--- src/rtl/cpu_defs.sv ---
// rtl/cpu_defs.sv - shared widths, fetch entry type and default reset PC
package cpu_defs;

    localparam int          INSTR_W          = 32;
    localparam int          ADDR_W           = 32;
    localparam logic [31:0] PC_STEP          = 32'd4;
    localparam logic [31:0] DEFAULT_RESET_PC = 32'h0000_0000;

    typedef struct packed {
        logic [ADDR_W-1:0]  pc;
        logic [INSTR_W-1:0] instr;
    } fetch_entry_t;

endpackage

--- src/rtl/sync_fifo.sv ---
// rtl/sync_fifo.sv - small synchronous FIFO with push/pop/flush and occupancy count
module sync_fifo #(
    parameter  int WIDTH = 64,
    parameter  int DEPTH = 2,
    localparam int PTR_W = (DEPTH > 1) ? $clog2(DEPTH) : 1,
    localparam int CNT_W = $clog2(DEPTH + 1)
) (
    input  logic             clk,
    input  logic             rst_n,
    input  logic             i_push,
    input  logic             i_pop,
    input  logic             i_flush,
    input  logic [WIDTH-1:0] i_wdata,
    output logic [WIDTH-1:0] o_rdata,
    output logic [CNT_W-1:0] o_count,
    output logic             o_full
);

    logic [WIDTH-1:0] r_mem [DEPTH];
    logic [PTR_W-1:0] r_wr_ptr;
    logic [PTR_W-1:0] r_rd_ptr;
    logic [CNT_W-1:0] r_count;

    // Storage is reset too so the head reads as zero straight out of reset.
    always_ff @(posedge clk or negedge rst_n) begin
        if (!rst_n) begin
            for (int i = 0; i < DEPTH; i++) begin
                r_mem[i] <= '0;
            end
            r_wr_ptr <= '0;
            r_rd_ptr <= '0;
            r_count  <= '0;
        end else if (i_flush) begin
            r_wr_ptr <= '0;
            r_rd_ptr <= '0;
            r_count  <= '0;
        end else begin
            if (i_push) begin
                r_mem[r_wr_ptr] <= i_wdata;
                r_wr_ptr        <= r_wr_ptr + PTR_W'(1);
            end
            if (i_pop) begin
                r_rd_ptr <= r_rd_ptr + PTR_W'(1);
            end
            case ({i_push, i_pop})
                2'b10:   r_count <= r_count + CNT_W'(1);
                2'b01:   r_count <= r_count - CNT_W'(1);
                default: r_count <= r_count;
            endcase
        end
    end

    assign o_rdata = r_mem[r_rd_ptr];
    assign o_count = r_count;
    assign o_full  = (r_count == CNT_W'(DEPTH));

endmodule

--- src/rtl/ifetch_queue.sv ---
// rtl/ifetch_queue.sv - PC generator and fetch queue feeding decode, with redirect flush
module ifetch_queue
    import cpu_defs::*;
#(
    parameter logic [31:0] RESET_PC = DEFAULT_RESET_PC,
    parameter int          DEPTH    = 2
) (
    input  logic              clk,
    input  logic              rst_n,
    output logic [ADDR_W-1:0] imem_addr,
    input  logic [INSTR_W-1:0] imem_data,
    input  logic              fetch_en,
    input  logic              redirect_valid,
    input  logic [ADDR_W-1:0] redirect_pc,
    output logic              out_valid,
    input  logic              out_ready,
    output logic [INSTR_W-1:0] out_instr,
    output logic [ADDR_W-1:0] out_pc,
    output logic              misalign_err
);

    localparam int CNT_W = $clog2(DEPTH + 1);

    logic [ADDR_W-1:0] r_pc;
    logic              r_misalign;
    logic              w_pop;
    logic              w_push;
    logic              w_full;
    logic [CNT_W-1:0]  w_count;
    fetch_entry_t      w_wr_entry;
    fetch_entry_t      w_rd_entry;

    assign w_pop  = out_valid & out_ready;
    // A full queue still accepts a fetch when the head leaves in the same cycle.
    assign w_push = fetch_en & ~redirect_valid & (~w_full | w_pop);

    assign w_wr_entry.pc    = r_pc;
    assign w_wr_entry.instr = imem_data;

    always_ff @(posedge clk or negedge rst_n) begin
        if (!rst_n) begin
            r_pc       <= RESET_PC;
            r_misalign <= 1'b0;
        end else begin
            r_misalign <= redirect_valid & (redirect_pc[1:0] != 2'b00);
            if (redirect_valid) begin
                r_pc <= {redirect_pc[ADDR_W-1:2], 2'b00};
            end else if (w_push) begin
                r_pc <= r_pc + PC_STEP;
            end
        end
    end

    sync_fifo #(
        .WIDTH ($bits(fetch_entry_t)),
        .DEPTH (DEPTH)
    ) u_fifo (
        .clk     (clk),
        .rst_n   (rst_n),
        .i_push  (w_push),
        .i_pop   (w_pop),
        .i_flush (redirect_valid),
        .i_wdata (w_wr_entry),
        .o_rdata (w_rd_entry),
        .o_count (w_count),
        .o_full  (w_full)
    );

    assign imem_addr    = r_pc;
    assign out_valid    = (w_count != '0);
    assign out_instr    = w_rd_entry.instr;
    assign out_pc       = w_rd_entry.pc;
    assign misalign_err = r_misalign;

endmodule
--- config.mk ---
export PLATFORM = ihp-sg13g2
export DESIGN_NAME = ifetch_queue
export DESIGN_NICKNAME = d
export VERILOG_FILES = /design/src/rtl/cpu_defs.sv /design/src/rtl/sync_fifo.sv /design/src/rtl/ifetch_queue.sv
export SDC_FILE = /design/constraint.sdc
export NUM_CORES = 1
export LEC_CHECK = 0
export BUFFER_PORTS_ARGS = -buffer_cell sg13g2_buf_4
export CORE_AREA = 30 30 215 218
export CTS_BUF_LIST = sg13g2_buf_4 sg13g2_buf_8 sg13g2_buf_16
export DETAILED_ROUTE_END_ITERATION = 10
export DIE_AREA = 0 0 245 248
export SKIP_CTS_REPAIR_TIMING = 1
export SLEW_MARGIN = 20
export SYNTH_ARGS = -nofsm -noshare
export SYNTH_HDL_FRONTEND = slang
export SYNTH_SLANG_ARGS = --single-unit
--- constraint.sdc ---
create_clock -name clk -period 1.45 [get_ports clk]
set_input_delay 0.29 -clock clk [delete_from_list [all_inputs] [get_ports clk]]
set_output_delay 0.29 -clock clk [all_outputs]
set_load 0.1 [all_outputs]
Word-level counts from Yosys, hierarchy flattened
Index checks and enable logic that the tools add are counted.
{"block": "totals", "ff_bits": 165, "inputBits": 69, "out_inout_bits": 98, "elab_cells": 48}
{"block": "classes", "addsub": 5, "n_lt_le_gt_ge": 3, "eq_ne": 3, "mux": 14, "n_bitwise": 9, "reduce_logical": 7}
{"cell": "two-way mux 64 bit", "count": 4}
{"cell": "bitwise mux 128 bit", "count": 1}
{"cell": "demux 64 bit (select 1 bit)", "count": 1}
{"cell": "two-way mux 32 bit", "count": 2}
{"cell": "adder 32 x 3 -> 32 bit (second input constant)", "count": 1}
{"cell": "nonzero test 2 bit", "count": 4}
{"cell": "bitwise AND 1 bit", "count": 4}
{"cell": "equality test 2 bit (second input constant)", "count": 2}
{"cell": ">= comparator 2 bit (second input constant)", "count": 2}
{"cell": "two-way mux 1 bit", "count": 4}
{"cell": "inverter 1 -> 2 bit", "count": 2}
{"cell": "case mux 2 bit (2 select lines)", "count": 1}
{"cell": "nonzero test 3 bit", "count": 1}
{"cell": "adder 1 bit (second input constant)", "count": 2}
{"cell": "adder 2 x 1 -> 2 bit (second input constant)", "count": 1}
{"cell": "equality test 2 x 1 -> 1 bit (second input constant)", "count": 1}
{"cell": "< comparator 2 x 1 -> 1 bit (second input constant)", "count": 1}
{"cell": "two-way mux 2 bit", "count": 1}
{"cell": "inverter 1 bit", "count": 2}
{"cell": "AND reduction 2 bit", "count": 1}
{"cell": "subtractor 2 x 1 -> 2 bit (second input constant)", "count": 1}
{"cell": "logical AND 1 bit", "count": 1}
{"cell": "OR 1 bit", "count": 1}

Logic depth before layout (Yosys ltp)
Gate-level depths: netlist (run 1).
{"block": "logic_depth", "word_depth": 7, "mapped_depth": 8, "ltp_nobuf": 5}

Hierarchy
From an unflattened synthesis (run 1), not the netlist that was laid out.
{"block": "unflattened", "hier_cells": 577, "area_unflattened_um2": 14217.6}
{"module": "sync_fifo", "instances": 1, "cells_each": 364, "area_each_um2": 10864.6}
{"module": "ifetch_queue", "instances": 1, "cells_each": 213, "area_each_um2": 3353.0}

Least setup slack after synthesis (run 1)
No wires, ideal clock.
{"block": "synth_timing", "path_kind": "reg-to-reg", "from": "register r_pc[4] (netlist: imem_addr[4])", "to": "register r_pc[29] (netlist: imem_addr[29])", "t_arrival_ns": 1.535, "slack_ns": -0.202, "path_stages_with_launch": 9, "synth_period_minus_slack_ns": 1.652, "cell_sequence": "dfrbpq_1 buf_8 and4_1 buf_8 nand4_1 buf_4 nor4_2 xor2_1 mux2_1"}
{"block": "synth_via", "elab_chain_len": 3}
{"element": "start: declaration", "line": "ifetch_queue.sv:24", "rtl": "logic [ADDR_W-1:0] r_pc;"}
{"element": "start signal: assignment", "line": "ifetch_queue.sv:47", "rtl": "r_pc <= {redirect_pc[ADDR_W-1:2], 2'b00};"}
{"element": "start signal: assignment", "line": "ifetch_queue.sv:49", "rtl": "r_pc <= r_pc + PC_STEP;"}
{"element": "adder 32 x 3 -> 32 bit", "line": "ifetch_queue.sv:49"}
{"element": "two-way mux 32 bit", "line": "ifetch_queue.sv:48", "rtl": "end else if (w_push) begin"}
{"element": "two-way mux 32 bit", "line": "ifetch_queue.sv:46", "rtl": "if (redirect_valid) begin"}
No other way between the ends. The select of a mux whose other input is x is not followed.
A chain may end at the register's enable or synchronous reset.

Worst setup path in the final report (run 1)
{"block": "layout_timing", "from": "register u_fifo.r_rd_ptr", "to": "output port out_instr[28]"}
{"block": "layout_via", "elab_chain_len": 4}
{"element": "start: declaration", "line": "sync_fifo.sv:21", "rtl": "logic [PTR_W-1:0] r_rd_ptr;"}
{"element": "start signal: assignment", "line": "sync_fifo.sv:43", "rtl": "r_rd_ptr <= r_rd_ptr + PTR_W'(1);"}
{"element": "inverter 1 -> 2 bit (implied by the code)", "line": "sync_fifo.sv:53", "rtl": "assign o_rdata = r_mem[r_rd_ptr];"}
{"element": "two-way mux 64 bit (implied by the code) (3 in a row)", "line": "sync_fifo.sv:53"}
{"element": "end: declaration", "line": "ifetch_queue.sv:17", "rtl": "output logic [INSTR_W-1:0] out_instr,"}
No other way between the ends. The select of a mux whose other input is x is not followed.

==> results of run 1 <==
==> registers in the layout, indices dropped and copies added, names as in the netlist <==
name	flops
imem_addr	30
misalign_err	1
u_fifo.o_count	2
u_fifo.r_mem	124
u_fifo.r_rd_ptr	1
u_fifo.r_wr_ptr	1
==> logic make-up (layout without fill, tap and decap cells) <==
kind of cell,after synthesis,count (layout),share of synthesized area
muxes,187,187,0.247
DFF,159,159,0.566
and+or+nand+nor,105,105,0.0801
buffers and inverters,59,341,0.0492
AOI/OAI and AO/OA,36,36,0.0244
xor gates and xnor gates,31,31,0.0327
other,1,4,0.000528
==> cells in the final DEF, fill, tap and decap left out, types with 12 or more instances in the layout <==
cell type / count
buf_1: 79
buf_16: 18
buf_4: 131
buf_8: 92
dfrbpq_1: 145
dfrbpq_2: 14
inv_1: 13
mux2_1: 182
nand2_1: 37
nand4_1: 12
nor4_2: 12
o21ai_1: 33
xnor2_1: 22
==> tightest hold or removal path, stage by stage <==
cell,delay [ps]
buf_4,60
nand2_1,30
o21ai_1,40
==> metal layers <==
metal / up-vias / wire (µm) / global-route usage
Metal1: 2738 / - / -
Metal2: 2515 / 15800 / 0.155
Metal3: 49 / 14600 / 0.114
Metal4: 2 / 232 / 0
Metal5: - / 15 / 0
==> final cells by class <==
cell class	instances	area (µm²)
inverter	7	38.1
timing repair buffer	279	4030
clock inverter	6	32.7
fill	1719	15400
sequential	159	7810
multi-input combinational	359	5290
tie	4	29.0
clock buffer	49	1500
==> power groups by stage <==
stage,logic [mW],registers (mW),clock network (mW)
6_report,4.49,7.67,4.76
5_1_grt,4.69,7.75,5.01
4_1_cts,4.20,7.66,4.80
3_5_place_dp,4.18,7.71,0
3_3_place_gp,4.14,7.66,0
2_1_floorplan,2.82,7.83,0
==> final timing paths <==
kind / startpoint / to / cells after the start
min reg2reg: u_fifo.r_mem[91] / u_fifo.r_mem[91] / 1
min: redirect_pc[15] / imem_addr[15] / 3
max in group asynchronous: rst_n / u_fifo.r_mem[27] / 3
max: u_fifo.r_rd_ptr / out_instr[28] / 4
min in group asynchronous: rst_n / u_fifo.r_mem[63] / 2
max reg2reg: imem_addr[5] / imem_addr[29] / 7
==> metrics by stage <==
step	util	setup TNS, ps	worst slack (ps)	area, µm²	total power, mW
final	0.549	0	30.5	18700	16.9
after global routing	0.549	-732	-55.3	18700	17.5
after CTS	0.533	-6970	-195	18200	16.7
after detailed placement	0.488	0	38.8	16600	11.9
after global placement	0.488	0	75.6	16600	11.8
after floorplan	-	0	14.2	13800	10.7
==> flow_summary.ini, run 1 <==
[worst_setup_path]
r2r_slack_ps = 110
cp_slowest_cell = dfrbpq_2
start_kind = flop
critPathCaptureType = output pin
cp.required_ps = 1160
crit_path_cell_trace = buf_8 -> buf_4 -> mux2_1 -> buf_8
max_stage_delay_ps = 220
worst_path_most_repeated_cell = buf_8
crit_path_max_fanout = 8
critical_path.top_delay_family = buffers and inverters
crit_buf_inv = 3
worstSetupPathType = reg -> out
arrival_ps = 1130

[global_routing]
grt_max_degree = 17
grt-ovfl-total = 0
grt_usage = 0.0663
grt_antenna_before_repair = 0
first_global_vias = 5947
grt_pass1_wl_mm = 45.4

[cells_and_area]
antennaDiodeCount = 0
num-nets-final = 928
area_growth_pct = 36.2
final_layout_size_suffix_gt1_frac = 0.327
instances_no_fill = 863

[die]
taps = 0
core_area_um2 = 34100
die_height_um = 248
die_w_um = 245
dieArea_um2 = 60800
rows = 49
io_pins = 167
start_util = 0.403

[pwr]
power_leakage_nw = 1150
power_switching_share = 0.269
internal_power_mw = 12.4
peakVddDrop_mv = 9.44
p_seq_frac = 0.453
p_per_area_nw_per_um2 = 903
clkPwrFrac = 0.281
p_sw_mw = 4.56
combinationalPowerShare = 0.266

[clock_network]
clockBufferDepth = 3
cts_made_buffers = 49
clockRootBuffer = buf_8
clock_latency_ps = 370
path_clk_slew_ps = 30
cts_tree = done
h-tree-depth = 5
clkSinkCount = 159

[route]
vias = 5304
ant_nets = 0
drt_wl_total_mm = 30.6
wl_per_cell_um = 35.5
first_iter_violations = 253
via_per_inst = 6.15
drc = 0
drt-pass1-iter-count = 4

[timing]
grt_setup_unrepaired = true
clock-skew-final_ps = 4.77
drv_slew = 0
post-route-period-util = 0.979
holdWs_ps = 87.5
fin_crit_ps = 1420
hold_violations = 0
fanout_violations = 1
worst_slew_margin_rel = 0.901
tightest_slew_ps = 248
timing.fmax_ghz = 0.704
setup_viol = 0

[logic_synthesis]
syn_area_um2 = 13800
ys_ff_latch = 159
synth.most_common_cell = mux2_1
synth.top_cells.by_count = 185 x mux2_1, 159 x dfrbpq_1, 37 x nand2_1
yosys-top-cells-area = dfrbpq_1 57%, mux2_1 24%, xnor2_1 2.3%
synth_top_cell_by_area = dfrbpq_1
synth_ff_type = dfrbpq_1
yosys.area.top_type_share = 0.566
ys_warn_count = 1
ys_seq_area_frac = 0.566
synth_cell_types = 29
syn-instance-count = 578
postSynthAreaPerCell_um2 = 23.8

[outcome]
status = complete, but fails checks
violations = fanout limit

[placement]
placed_cells = 801
globalplace.congestion = 0.559
portBuffers = 162
place_hpwl_mm = 24.2

[run]
maxCapViolCount = 0

[worst_hold_path]
worstHoldPathType = in -> reg
Note: power is estimated with default switching activity, not from simulation.
==> run 2, diff against run 1 <==
--- a/config.mk
+++ b/config.mk
@@ -7,7 +7,6 @@
 export LEC_CHECK = 0
 export BUFFER_PORTS_ARGS = -buffer_cell sg13g2_buf_4
 export CORE_AREA = 30 30 215 218
-export CTS_BUF_LIST = sg13g2_buf_4 sg13g2_buf_8 sg13g2_buf_16
 export DETAILED_ROUTE_END_ITERATION = 10
 export DIE_AREA = 0 0 245 248
 export SKIP_CTS_REPAIR_TIMING = 1
==> constraint.sdc (replaced) <==
create_clock -name clk -period 1.7 [get_ports clk]
set_input_delay 0.34 -clock clk [delete_from_list [all_inputs] [get_ports clk]]
set_output_delay 0.34 -clock clk [all_outputs]
set_load 0.1 [all_outputs]
==> run 2 against run 1 <==
Net effect:
- the run still ends with fanout limit unresolved
- sequential cell count unchanged
- power decreased by 17%
- hold slack improved by 48 ps
- first-iteration DRC count decreased by 37%
- register-to-register slack improved by 140 ps
- sequential share of layout area increased by 2.2 points
- clock skew increased by 4.1 ps
- critical path depth unchanged
- utilization decreased by 2.9 points
- clock power decreased by 16%
- wire length increased by 0.26%
- highest routed layer is now Metal4
==> flow_summary.ini, run 2 (synthesized netlist as in run 1, its figures left out) <==
[route]
drt_wl_total_mm = 30.7
vias = 5151
wl_per_cell_um = 36.9
ant_nets = 0
drc = 0
via_per_inst = 6.19
drt-pass1-iter-count = 4
first_iter_violations = 159

[worst_setup_path]
r2r_slack_ps = 250
start_kind = flop
crit_end = out_pc[14]
arrival_ps = 1280
worstReg2RegEnd = u_fifo.r_mem[123]
cp_slowest_cell = mux2_1
critPathCaptureType = output pin
r2r-start = u_fifo.o_count[1]
cp.required_ps = 1360
crit_path_cell_trace = buf_8 -> buf_1 -> mux2_1 -> buf_4
crit_path_max_fanout = 5
reg2reg_depth = 6
worstSetupPathType = reg -> out
critical_path.top_delay_family = buffers and inverters
crit_buf_inv = 3
cp-startpoint = u_fifo.r_rd_ptr
max_stage_delay_ps = 240
cp.depth = 4

[timing]
timing.fmax_ghz = 0.619
grt_setup_unrepaired = false
fin_crit_ps = 1620
tightest_slew_ps = 316
hold_violations = 0
clock-skew-final_ps = 8.92
fanout_violations = 1
holdWs_ps = 136
post-route-period-util = 0.951
drv_slew = 0
setup_viol = 0
worst_slew_margin_rel = 0.874

[global_routing]
grt_antenna_before_repair = 0
grt-ovfl-total = 0
grt_pass1_wl_mm = 46.0
first_global_vias = 5978
grt_usage = 0.0668
grt_max_degree = 17

[clock_network]
clockRootBuffer = buf_8
h-tree-depth = 5
cts_tree = done
clockBufferDepth = 3
clock_latency_ps = 370
clkSinkCount = 159
cts_made_buffers = 49
path_clk_slew_ps = 30

[die]
rows = 49
start_util = 0.403
dieArea_um2 = 60800
core_area_um2 = 34100
taps = 0
io_pins = 167
die_height_um = 248
die_w_um = 245

[cells_and_area]
post-route-cell-area_um2 = 17700
num-nets-final = 902
most-common-layout-cells = 185 x mux2_1, 164 x buf_4, 158 x dfrbpq_1
largest-register = u_fifo.r_mem
antennaDiodeCount = 0
final_layout_size_suffix_gt1_frac = 0.303
final_common_cell = mux2_1
final_util = 0.519
area_growth_pct = 28.9
filler_cell_count = 1802
largest_reg_flops = 124

[pwr]
peakVddDrop_mv = 13.4
power_leakage_nw = 1180
p_per_area_nw_per_um2 = 792
p_total_mw = 14.1

[outcome]
status = complete, but fails checks
violations = fanout limit

[placement]
globalplace.congestion = 0.561
portBuffers = 162
place_hpwl_mm = 24.1
dpl_cell_area_um2 = 16200

[worst_hold_path]
worstHoldPathType = in -> reg

[run]
maxCapViolCount = 0
==> run 2: stage by stage <==
stage | TNS, ps | setup WS (ps) | std cells
after floorplan | 0 | 48.0 | 581
after global placement | 0 | 125 | 782
after detailed placement | 0 | 69.7 | 782
after CTS | -1220 | -96.6 | 832
after global routing | 0 | 5.48 | 832
final | 0 | 83.7 | 832
==> run 2: layer usage <==
layer	vias to the layer above	track usage	wire, µm
Metal1	2681	-	-
Metal2	2417	0.151	15500
Metal3	53	0.119	14900
Metal4	0	0.000569	254
Metal5	-	0	0
==> run 2: area by class of cell <==
| type | count | area [µm²] | area share |
|---|---|---|---|
| multi-input cells | 359 | 5280 | 0.298 |
| tie cells | 4 | 29.0 | 0.00164 |
| inverters | 7 | 38.1 | 0.00215 |
| clock inverters | 1 | 5.44 | 0.000307 |
| clock buffers | 49 | 1500 | 0.0848 |
| flip-flops and latches | 159 | 7790 | 0.439 |
| repair buffers | 253 | 3080 | 0.174 |
==> run 2: worst min-delay path by stage <==
stage | slack (ps) | start | cells past startpoint | endpoint
2_1_floorplan | 300 | u_fifo.r_mem[127] | 1 | u_fifo.r_mem[127]
3_3_place_gp | 310 | u_fifo.r_mem[114] | 1 | u_fifo.r_mem[114]
3_5_place_dp | 310 | u_fifo.r_mem[19] | 1 | u_fifo.r_mem[19]
4_1_cts | 120 | redirect_pc[7] | 3 | imem_addr[7]
5_1_grt | 100 | redirect_pc[26] | 3 | imem_addr[26]
6_report | 140 | redirect_pc[12] | 3 | imem_addr[12]
==> run 2: worst register-to-register path: stages, from the launching register on <==
cell and delay (ps):
dfrbpq_1 210, nor2b_1 130, a21o_1 220, nor3_1 140
buf_2 170, buf_1 250, mux2_1 220
==> run 2: where the power goes <==
| group | internal [mW] | switching (mW) | total [mW] |
|---|---|---|---|
| clock | 2.79 | 1.23 | 4.02 |
| sequential | 6.19 | 0.341 | 6.53 |
| combinational | 1.25 | 2.25 | 3.49 |
| total | 10.2 | 3.82 | 14.1 |
==> run 3, diff against run 2 <==
--- a/config.mk
+++ b/config.mk
@@ -5,7 +5,7 @@
 export SDC_FILE = /design/constraint.sdc
 export NUM_CORES = 1
 export LEC_CHECK = 0
-export BUFFER_PORTS_ARGS = -buffer_cell sg13g2_buf_4
+export BUFFER_PORTS_ARGS = -buffer_cell sg13g2_buf_1
 export CORE_AREA = 30 30 215 218
 export DETAILED_ROUTE_END_ITERATION = 10
 export DIE_AREA = 0 0 245 248
==> run 3 against run 2 <==
Net effect:
- global-route usage down 0.17 points
- die area unchanged
- highest routed layer unchanged
- via count up 1.8%
- the flow still finishes with violations (fanout limit)
- fmax up 0.81%
- critical endpoint is now out_instr[5]
- non-clock buffer count up 3
- sequential share of layout area up 0.68 points
- sequential cell count unchanged
- combinational power up 4%
==> flow_summary.ini, run 3 (synthesized netlist as in run 1, its figures left out) <==
[placement]
placed_cells = 785
globalplace.congestion = 0.561
place_hpwl_mm = 24.2
portBuffers = 162
dpl_cell_area_um2 = 15900

[global_routing]
grt_antenna_before_repair = 0
grt-ovfl-total = 0
grt_usage = 0.0651
grt_max_degree = 17
first_global_vias = 5973
grt_pass1_wl_mm = 45.0

[pwr]
p_per_area_nw_per_um2 = 813
peakVddDrop_mv = 5.72
power_leakage_nw = 1200
p_total_mw = 14.2

[cells_and_area]
most-common-layout-cells = 185 x mux2_1, 167 x buf_1, 158 x dfrbpq_1
area_growth_pct = 26.9
final_util = 0.512
final_layout_size_suffix_gt1_frac = 0.186
filler_cell_count = 1797
largest-register = u_fifo.r_mem
antennaDiodeCount = 0
instances_no_fill = 835
largest_reg_flops = 124
final_common_cell = mux2_1
num-nets-final = 905
seq_area_um2 = 7790
post-route-cell-area_um2 = 17500
multiInputGateArea_um2 = 5280

[worst_setup_path]
max_stage_delay_ps = 240
crit_buf_inv = 3
critical_path.top_delay_family = buffers and inverters
crit_path_max_fanout = 8
r2r_slack_ps = 230
worstSetupPathType = reg -> out
cp.required_ps = 1360
start_kind = flop
r2r-start = imem_addr[9]
arrival_ps = 1260
cp-startpoint = u_fifo.r_rd_ptr
crit_path_cell_trace = buf_8 -> buf_1 -> mux2_1 -> buf_2
cp_slowest_cell = dfrbpq_2
worstReg2RegEnd = imem_addr[29]
critPathCaptureType = output pin
reg2reg_depth = 7

[clock_network]
path_clk_slew_ps = 30
cts_tree = done
h-tree-depth = 5
cts_made_buffers = 49
clockBufferDepth = 3
clock_latency_ps = 370
clkSinkCount = 159
clockRootBuffer = buf_8

[worst_hold_path]
hold_path.startpoint = redirect_pc[19]
min_path_cells = 3
hold_end = imem_addr[19]
worstHoldPathType = in -> reg

[route]
via_per_inst = 6.28
wl_metal2_mm = 15.4
drc = 0
metal3WireLength_mm = 14.5
dr_wl_metal4_um = 181
first_iter_violations = 182
ant_nets = 0
drt_wl_total_mm = 30.1
wl_per_cell_um = 36.1
vias = 5244
drt-pass1-iter-count = 4

[run]
maxCapViolCount = 0

[die]
taps = 0
core_area_um2 = 34100
rows = 49
die_height_um = 248
start_util = 0.403
die_w_um = 245
io_pins = 167
dieArea_um2 = 60800

[outcome]
status = complete, but fails checks
violations = fanout limit

[timing]
setup_viol = 0
tightest_slew_ps = 466
worst_slew_margin_rel = 0.814
fanout_violations = 1
clock-skew-final_ps = 14.0
grt_setup_unrepaired = false
hold_violations = 0
post-route-period-util = 0.943
timing.fmax_ghz = 0.624
holdWs_ps = 123
fin_crit_ps = 1600
drv_slew = 0
run 3: cell count changes in the layout (fill, tap and decap cells not counted):
cell   before  now
buf_2      21   25
buf_8      34   82
buf_4     164   15
buf_1      67  167
run 3: layer usage:
layer,global-route usage,part of all wire,vias to the layer above
Metal2,0.149,0.51,2520
Metal1,-,-,2678
Metal3,0.115,0.48,46
Metal4,0.000213,0.0060,0
Metal5,0,0,-
run 3: worst register-to-register path, stage delays in order (launching register included):
cell	delay, ps
dfrbpq_1	240
and4_1	210
nand4_1	120
buf_2	150
buf_1	220
nor4_2	190
xor2_1	140
mux2_1	110
run 3: worst max path at each step:
stage	endpoint	slack (ps)	cells past startpoint
floorplan	imem_addr[29]	50	8
global placement	u_fifo.r_mem[99]	180	7
detailed placement	imem_addr[29]	130	8
CTS	out_pc[29]	-70	4
global route	out_instr[3]	10	4
finish	out_instr[5]	100	4
run 3: area by class of cell:
cell class	count	share of cell area
flip-flops and latches	159	0.446
multi-input cells	359	0.303
repair buffers	256	0.161
clock buffers	49	0.0861
inverters	7	0.00218
tie cells	4	0.00166
clock inverters	1	0.000312
run 3: through the flow:
step	TNS, ps	setup slack [ps]
final	0	96.7
after global placement	0	180
after floorplan	0	48.0
after global routing	0	12.0
after detailed placement	0	130
after CTS	-688	-72.6
run 3: report_power, final:
part	internal [mW]	switching [mW]	total, mW
Clock	2.79	1.24	4.03
Sequential	6.19	0.347	6.54
Combinational	1.36	2.28	3.64
Total	10.3	3.86	14.2
